[config.mk]
export PLATFORM = ihp-sg13g2
export DESIGN_NAME = lsu_mem_stage
export DESIGN_NICKNAME = d
export VERILOG_FILES = /design/src/rtl/lsu_mem_stage.sv
export SDC_FILE = /design/constraint.sdc
export NUM_CORES = 1
export LEC_CHECK = 0
export BUFFER_PORTS_ARGS = -buffer_cell sg13g2_buf_2
export CORE_UTILIZATION = 34
export DETAILED_ROUTE_END_ITERATION = 8
export PLACE_DENSITY_LB_ADDON = 0.12
export SYNTH_ARGS = -nofsm -noshare
export SYNTH_HDL_FRONTEND = slang
export SYNTH_SLANG_ARGS = --single-unit
[constraint.sdc]
create_clock -name clk_i -period 2.2 [get_ports clk_i]
set_input_delay 0.22 -clock clk_i [delete_from_list [all_inputs] [get_ports clk_i]]
set_output_delay 0.22 -clock clk_i [all_outputs]
set_load 0.01 [all_outputs]
[src/rtl/lsu_mem_stage.sv]
// lsu_mem_stage: memory-stage load/store unit; runs one req/gnt/rvalid bus access per
// load/store, formats load data for writeback and stalls the pipeline until it completes.
module lsu_mem_stage #(
    parameter int DW      = 32,
    parameter int TIMEOUT = 16
) (
    input  logic            clk_i,
    input  logic            rst_ni,
    input  logic            mem_read_m,
    input  logic            mem_write_m,
    input  logic [2:0]      func3_m,
    input  logic [DW-1:0]   addr_m,
    input  logic [DW-1:0]   wdata_m,
    input  logic            hold_i,
    output logic            stall_o,
    output logic [DW-1:0]   load_data_o,
    output logic            load_valid_o,
    output logic            err_o,
    output logic            bus_req_o,
    output logic            bus_we_o,
    output logic [DW-1:0]   bus_addr_o,
    output logic [DW/8-1:0] bus_be_o,
    output logic [DW-1:0]   bus_wdata_o,
    input  logic            bus_gnt_i,
    input  logic            bus_rvalid_i,
    input  logic [DW-1:0]   bus_rdata_i
);
    localparam int CW = $clog2(TIMEOUT + 1);

    typedef enum logic [1:0] {S_IDLE, S_REQ, S_WAIT, S_DONE} state_t;

    state_t          r_state;
    logic [CW-1:0]   r_cnt;
    logic [DW-1:0]   r_addr;
    logic [DW-1:0]   r_wdata;
    logic [DW-1:0]   r_rdata;
    logic [2:0]      r_func3;
    logic            r_we;
    logic [DW/8-1:0] r_be;

    logic            w_acc;
    logic            w_bad;
    logic            w_start;
    logic            w_tmo;
    logic [4:0]      w_sh;
    logic [DW/8-1:0] w_be;
    logic [DW-1:0]   w_wdata;
    logic [DW-1:0]   w_lane;
    logic [DW-1:0]   w_fmt;

    assign w_acc = mem_read_m | mem_write_m;
    // Stores have no unsigned variants, so any func3[2] store is illegal.
    assign w_bad = (func3_m[1:0] == 2'b11) | (func3_m == 3'b110) | (!mem_read_m & func3_m[2])
                 | (func3_m[1:0] == 2'b01 & addr_m[0]) | (func3_m[1:0] == 2'b10 & addr_m[1:0] != 2'b00);
    assign w_start = (r_state == S_IDLE) & w_acc & !w_bad;
    assign w_sh = {addr_m[1:0], 3'b000};
    assign w_be = func3_m[1:0] == 2'b00 ? 4'b0001 << addr_m[1:0]
                : func3_m[1:0] == 2'b01 ? 4'b0011 << addr_m[1:0] : 4'b1111;
    assign w_wdata = func3_m[1:0] == 2'b00 ? {24'b0, wdata_m[7:0]} << w_sh
                   : func3_m[1:0] == 2'b01 ? {16'b0, wdata_m[15:0]} << w_sh : wdata_m;
    assign w_lane = bus_rdata_i >> {r_addr[1:0], 3'b000};
    assign w_fmt = r_func3 == 3'b000 ? {{24{w_lane[7]}}, w_lane[7:0]}
                 : r_func3 == 3'b001 ? {{16{w_lane[15]}}, w_lane[15:0]}
                 : r_func3 == 3'b100 ? {24'b0, w_lane[7:0]}
                 : r_func3 == 3'b101 ? {16'b0, w_lane[15:0]} : w_lane;
    assign w_tmo = (r_cnt == CW'(TIMEOUT - 1))
                 & ((r_state == S_REQ & !bus_gnt_i) | (r_state == S_WAIT & !bus_rvalid_i));

    // Input-dependent outputs are gated so everything reads 0 while reset is held.
    assign stall_o      = rst_ni & (w_start | r_state == S_REQ | r_state == S_WAIT);
    assign err_o        = rst_ni & (((r_state == S_IDLE) & w_acc & w_bad) | w_tmo);
    assign bus_req_o    = r_state == S_REQ;
    assign load_valid_o = (r_state == S_DONE) & !r_we;
    assign load_data_o  = r_rdata;
    assign bus_we_o     = r_we;
    assign bus_addr_o   = {r_addr[DW-1:2], 2'b00};
    assign bus_be_o     = r_be;
    assign bus_wdata_o  = r_wdata;

    always_ff @(posedge clk_i or negedge rst_ni) begin
        if (!rst_ni) begin
            r_state <= S_IDLE;
            r_cnt   <= '0;
            r_addr  <= '0;
            r_wdata <= '0;
            r_rdata <= '0;
            r_func3 <= '0;
            r_we    <= 1'b0;
            r_be    <= '0;
        end else begin
            case (r_state)
                S_IDLE: begin
                    r_cnt <= '0;
                    if (w_start) begin
                        r_addr  <= addr_m;
                        r_func3 <= func3_m;
                        r_we    <= !mem_read_m;
                        r_be    <= w_be;
                        r_wdata <= w_wdata;
                        r_rdata <= '0;
                        r_state <= S_REQ;
                    end
                end
                S_REQ: begin
                    if (bus_gnt_i) begin
                        r_cnt   <= '0;
                        r_state <= r_we ? S_DONE : S_WAIT;
                    end else if (w_tmo) begin
                        r_cnt   <= '0;
                        r_rdata <= '0;
                        r_state <= S_DONE;
                    end else begin
                        r_cnt <= r_cnt + CW'(1);
                    end
                end
                S_WAIT: begin
                    if (bus_rvalid_i) begin
                        r_cnt   <= '0;
                        r_rdata <= w_fmt;
                        r_state <= S_DONE;
                    end else if (w_tmo) begin
                        r_cnt   <= '0;
                        r_rdata <= '0;
                        r_state <= S_DONE;
                    end else begin
                        r_cnt <= r_cnt + CW'(1);
                    end
                end
                default: begin
                    if (!hold_i) r_state <= S_IDLE;
                end
            endcase
        end
    end
endmodule
# Word-level counts from Yosys, hierarchy flattened
# Index checks and enable logic that the tools add are counted.
dict set report word_totals {
  reg_bits 111
  inputBits 106
  out_inout_bits 105
  elab_cells 86
}
dict set report op_classes {
  addsub 1
  n_eq_ne 14
  shifts 5
  mux 24
  bitwise 21
  n_reduce_logical 13
}
# operator n
set op_table {}
lappend op_table {{$mux 32} 10}
lappend op_table {{$pmux 32 s3} 1}
lappend op_table {{$shl 16x5->32} 1}
lappend op_table {{$shl 8x5->32} 1}
lappend op_table {{$shr 32x5->32} 1}
lappend op_table {{$mux 5} 3}
lappend op_table {{$pmux 5 s3} 1}
lappend op_table {{$and 1x1->1} 12}
lappend op_table {{$mux 2} 5}
lappend op_table {{$eq 3x3->1 const B} 3}
lappend op_table {{$or 1x1->1} 9}
lappend op_table {{$eq 2x2->1 const B} 4}
lappend op_table {{$mux 4} 2}
lappend op_table {{$pmux 2 s3} 1}
lappend op_table {{$add 5x1->5 const B} 1}
lappend op_table {{$eq 5x4->1 const B} 1}
lappend op_table {{$logic_not 1->1} 5}
lappend op_table {{$eq 2x1->1 const B} 2}
lappend op_table {{$logic_not 2->1} 2}
lappend op_table {{$ne 2x2->1 const B} 2}
lappend op_table {{$ne 4x1->1 const B} 1}
lappend op_table {{$reduce_and 2->1} 2}
lappend op_table {{$shl 1x2->4 const A} 1}
lappend op_table {{$shl 2x2->4 const A} 1}
lappend op_table {{6 further kinds} 6}

# Depth between registers and ports, before layout
dict set report logic_depth {
  ltp_word 10
  mapped_depth 9
  depth_no_buf 5
}

# Least setup slack after synthesis
# Ideal clock, no wire load.
dict set report synth_timing {
  path_type {input -> register}
  start {input func3_m[0]}
  end {register r_be[0] (netlist: bus_be_o[0])}
  t_arrival_ns 1.004
  required_time_ns 2.078
  slack_ns 1.074
  cell_stages 8
  n_path_buf 4
  path_cell_list {buf_4 and2_1 nor3_1 o21ai_1 buf_1 buf_8 buf_4 mux2_1}
}
dict set report synth_between {
  elab_chain_len 8
  word_cells_on_any_way 16
  cone_classes {eq/ne: 4; mux: 2; bitwise: 7; reduce/logical: 3}
}
# element line_no
set synth_lines {}
lappend synth_lines {{from (decl)} 11} ;# input logic [2:0] func3_m,
lappend synth_lines {{$eq 3x3->1 or $eq 2x2->1 (tied branches)} 53} ;# assign w_bad = (func3_m[1:0] == 2'b11) | (func3_m == 3'b110) | (!mem_read_m & func3_m[2])
lappend synth_lines {{$or 1x1->1 (2 in a row)} 53}
lappend synth_lines {{$or 1x1->1 (2 in a row)} 54} ;# | (func3_m[1:0] == 2'b01 & addr_m[0]) | (func3_m[1:0] == 2'b10 & addr_m[1:0] != 2'b00);
lappend synth_lines {{$logic_not 1->1} 55} ;# assign w_start = (r_state == S_IDLE) & w_acc & !w_bad;
lappend synth_lines {{$and 1x1->1} 55}
lappend synth_lines {{$reduce_and 2->1 (no source line)} -}
lappend synth_lines {{to (signal assigned)} 98} ;# r_be <= w_be;
lappend synth_lines {{to (decl)} 39} ;# logic [DW/8-1:0] r_be;
# Several ways; a longest one is shown, not always the timed one.
# A chain may end at the register's enable or synchronous reset.

# Worst setup path after layout
dict set report layout_timing {
  start {register r_state[0]}
  end {output err_o}
}
dict set report layout_between {
  elab_chain_len 6
  word_cells_on_any_way 11
  cone_classes {eq/ne: 2; bitwise: 8; reduce/logical: 1}
}
# element line_no
set layout_lines {}
lappend layout_lines {{from (decl)} 32} ;# state_t r_state;
lappend layout_lines {{from (signal assigned)} 107} ;# r_state <= r_we ? S_DONE : S_WAIT;
lappend layout_lines {{$eq 2x1->1 or $eq 2x2->1 (tied branches)} 67} ;# & ((r_state == S_REQ & !bus_gnt_i) | (r_state == S_WAIT & !bus_rvalid_i));
lappend layout_lines {{$and 1x1->1} 67}
lappend layout_lines {{$or 1x1->1} 67}
lappend layout_lines {{$and 1x1->1} 67}
lappend layout_lines {{$or 1x1->1 (*)} 71} ;# assign err_o = rst_ni & (((r_state == S_IDLE) & w_acc & w_bad) | w_tmo);
lappend layout_lines {{$and 1x1->1 (*)} 71}
lappend layout_lines {{to (decl)} 18} ;# output logic err_o,
# Every way passes the cells marked *; elsewhere a longest branch is shown, timed or not.

==> metrics.log <==
INFO  metric hold_slack = 0.0958 ns
INFO  metric gr-usage-metal2 = 0.193
INFO  metric finalSetupTns = 0 ns
INFO  metric cts_inserted_buffers = 17
INFO  metric timing.critical_path.arrival = 1.42 ns
INFO  metric nNetsFinal = 903
INFO  metric final_antenna_net_count = 0
INFO  metric setup.worst_path.end_class = primary output
INFO  metric place_hpwl = 21600 µm
INFO  metric avgSynthCellArea = 18.1 µm²
INFO  metric maxSlewHeadroom = 0.867
INFO  metric synth-main-ff-cell = dfrbpq_1
INFO  metric final.setup_skew = 0.0101 ns
INFO  metric row_count = 46
INFO  metric critical_path_class = reg2out
INFO  metric fp.coreArea = 30600 µm²
INFO  metric synth.top_cells.by_area = dfrbpq_1, mux2_1, nand2_1, a21oi_1, o21ai_1
INFO  metric postLayoutSetupSlackWorst = 0.556 ns
INFO  metric min_delay_path_depth = 2
INFO  metric top_usage_layer = Metal2
INFO  metric cap_viol_max_count = 0
INFO  metric timing.final.setup_violations = 0
INFO  metric layout.cells.most_common = buf_2
INFO  metric mostFrequentLayoutCells = buf_2, dfrbpq_1, nand2_1, mux2_1, buf_1
INFO  metric number_of_max_fanout_violations_in_the_final_report = 1
INFO  metric max_slew.worst_pin.slew = 0.333 ns
INFO  metric via_count = 4760
INFO  metric failed_checks = fanout limit
INFO  metric fin_crit = 1.64 ns
INFO  metric synth_cells = 586
INFO  metric yosys_register_bits = 111
INFO  metric hold_path_class = in2reg
INFO  metric power.switching_fraction = 0.250
INFO  metric share_comb_of_total_power = 0.291
INFO  metric worstSkewPairLatency = 0.30 ns
INFO  metric maxSlewViolCount = 0
INFO  metric clock_tree.root_cell = buf_8
INFO  metric reg2regPathDepth = 7
INFO  metric grt_start_max_net_pins = 17
INFO  metric firstDrtPassIters = 4
INFO  metric routed-wl-metal3 = 11400 µm
INFO  metric top_level_ports = 211
INFO  metric synth.top_cell.area_share = 0.513
INFO  metric routed_via_density = 5.98
INFO  metric cts-resized-gates = 0
INFO  metric first_global_vias = 5115
INFO  metric gp_routability_congestion = 0.536
INFO  metric grt_antenna_before_repair = 0
INFO  metric wirelength = 25800 µm
INFO  metric final_layout_size_suffix_gt1_frac = 0.293
INFO  metric power_density_over_the_cells = 641 nW/µm²
INFO  metric postCtsHoldBufs = 0
INFO  metric p_switching = 2.07 mW
INFO  metric power.share.sequential = 0.510
INFO  metric track_usage = 0.0767
INFO  metric cp-startpoint = r_state[0]$_DFFE_PN0P_
INFO  metric yosys_warnings = 1
INFO  metric clock_sink_count = 111
INFO  metric initial_core_util = 0.346
INFO  metric use_metal3 = 0.121
INFO  metric synth_cell_types = 30
INFO  metric cts_max_path_buffers = 2
INFO  metric hold_vio_cnt_final = 0
INFO  metric floorplan_die_height = 212 µm
INFO  metric status = complete, but fails checks
INFO  metric p_clk_frac = 0.199
INFO  metric design.die.area = 44700 µm²
INFO  metric final.period_utilization = 0.747
INFO  metric post-route-drc-count = 0
INFO  metric routed-wl-metal4 = 426 µm
INFO  metric clk_pin_slew = 0.03 ns
INFO  metric critical_path.max_fanout = 7
INFO  metric preCtsSetupSlack = 0.524 ns
INFO  metric grt_util_metal4 = 0
INFO  metric gr-total-overflow = 0
INFO  metric synthesis.area = 10600 µm²
INFO  metric grt_pass1_wl = 38100 µm
INFO  metric critPathRequiredTime = 1.98 ns
INFO  metric power_report.internal_total = 6.19 mW
INFO  metric leakagePower = 1180 nW
INFO  metric die_x = 212 µm
INFO  metric final_util = 0.421
INFO  metric postCtsSetupRepairBufs = 0
INFO  metric timing.rr.start = r_cnt[0]$_DFFE_PN0P_
INFO  metric synth_top_area_cell = dfrbpq_1
INFO  metric synth.yosys.seq_area_share = 0.513
INFO  metric numPortBuffers = 208
INFO  metric drtIter0Drc = 247
INFO  metric rsz_0062_raised_after_global_routing = false
INFO  metric ant_diodes = 0
INFO  metric htreeDepth = 4
INFO  metric drt-metal2-wl = 14000 µm
INFO  metric hold_path_startpoint = mem_read_m
INFO  metric area_growth_syn_to_layout = 21.6%
INFO  metric routedWlPerCell = 32.5 µm
INFO  metric tritoncts = built
INFO  metric timing.critical_path.from_type = flop
INFO  metric n_tap_cell = 0
INFO  metric max_freq = 608 MHz
INFO  metric ir_worst_vdd = 8.68 mV
synthesized netlist by cell type, types with 10 or more instances:
| library cell | count |
|---|---|
| a22oi_1 | 20 |
| a21oi_1 | 53 |
| nand2b_1 | 17 |
| o21ai_1 | 48 |
| buf_1 | 52 |
| buf_8 | 11 |
| a21o_1 | 34 |
| mux2_1 | 69 |
| dfrbpq_1 | 111 |
| nor2_1 | 18 |
| nor2b_1 | 12 |
| buf_2 | 10 |
| nand2_1 | 70 |
final timing paths:
check / end / slack [ns]
max: err_o / 0.56
min: bus_we_o$_DFFE_PN0P_ / 0.1
max reg2reg: load_data_o[10]$_DFFE_PN0P_ / 0.66
min reg2reg: bus_wdata_o[26]$_DFFE_PN0P_ / 0.28
max in group asynchronous: r_addr[8]$_DFFE_PN0P_ / 1.29
min in group asynchronous: load_data_o[15]$_DFFE_PN0P_ / 0.31
cell type report:
type | instances | area (µm²)
fill | 1903 | 17700
sequential | 111 | 5440
multi-input combinational | 384 | 4260
timing repair buffer | 272 | 2370
clock buffer | 17 | 749
inverter | 9 | 49.0
tie | 2 | 14.5
clock inverter | 1 | 5.44
state kept, by name, indices dropped and copies added, names as in the netlist:
signal	count
r_state	2
r_func3	3
load_data_o	32
r_cnt	5
bus_wdata_o	32
r_addr	32
bus_we_o	1
bus_be_o	4
power groups by stage:
stage               registers, mW  logic [mW]  clock network, mW
floorplan                    4.20        1.64                  0
global placement             4.24        2.40                  0
detailed placement           4.24        2.44                  0
CTS                          4.23        2.44               1.70
global route                 4.29        2.64               1.76
finish                       4.21        2.40               1.65
worst max-delay path: stages (launching register included):
cell and delay, ns:
dfrbpq_1 0.21, buf_1 0.15, nor2b_1 0.18, a22oi_1 0.20, inv_1 0.11, a22oi_1 0.09, nor2b_1 0.08, buf_2 0.10
per-stage QoR:
stage | instance area (µm²) | instances | total power [mW]
after detailed placement | 12100 | 778 | 6.68
final | 12900 | 796 | 8.25
after global routing | 12900 | 796 | 8.69
after floorplan | 10600 | 587 | 5.84
after global placement | 12100 | 778 | 6.64
after CTS | 12900 | 796 | 8.37
layer usage:
| layer | up-vias | part of all wire |
|---|---|---|
| Metal4 | 0 | 0.016 |
| Metal5 | - | 0 |
| Metal3 | 80 | 0.44 |
| Metal1 | 2508 | - |
| Metal2 | 2172 | 0.54 |
kinds of logic (layout without fill, tap and decap cells):
kind of cell    count (synthesis)  in the layout  share of synthesized area
other cells                     1              2                   0.000685
mux                            70             70                      0.122
xor+xnor                        2              2                    0.00274
simple gates                  149            149                      0.119
compound gates                163            163                      0.159
buf+inv                        90            299                     0.0843
flops                         111            111                      0.513
Note: power is estimated with default switching activity, not from simulation.
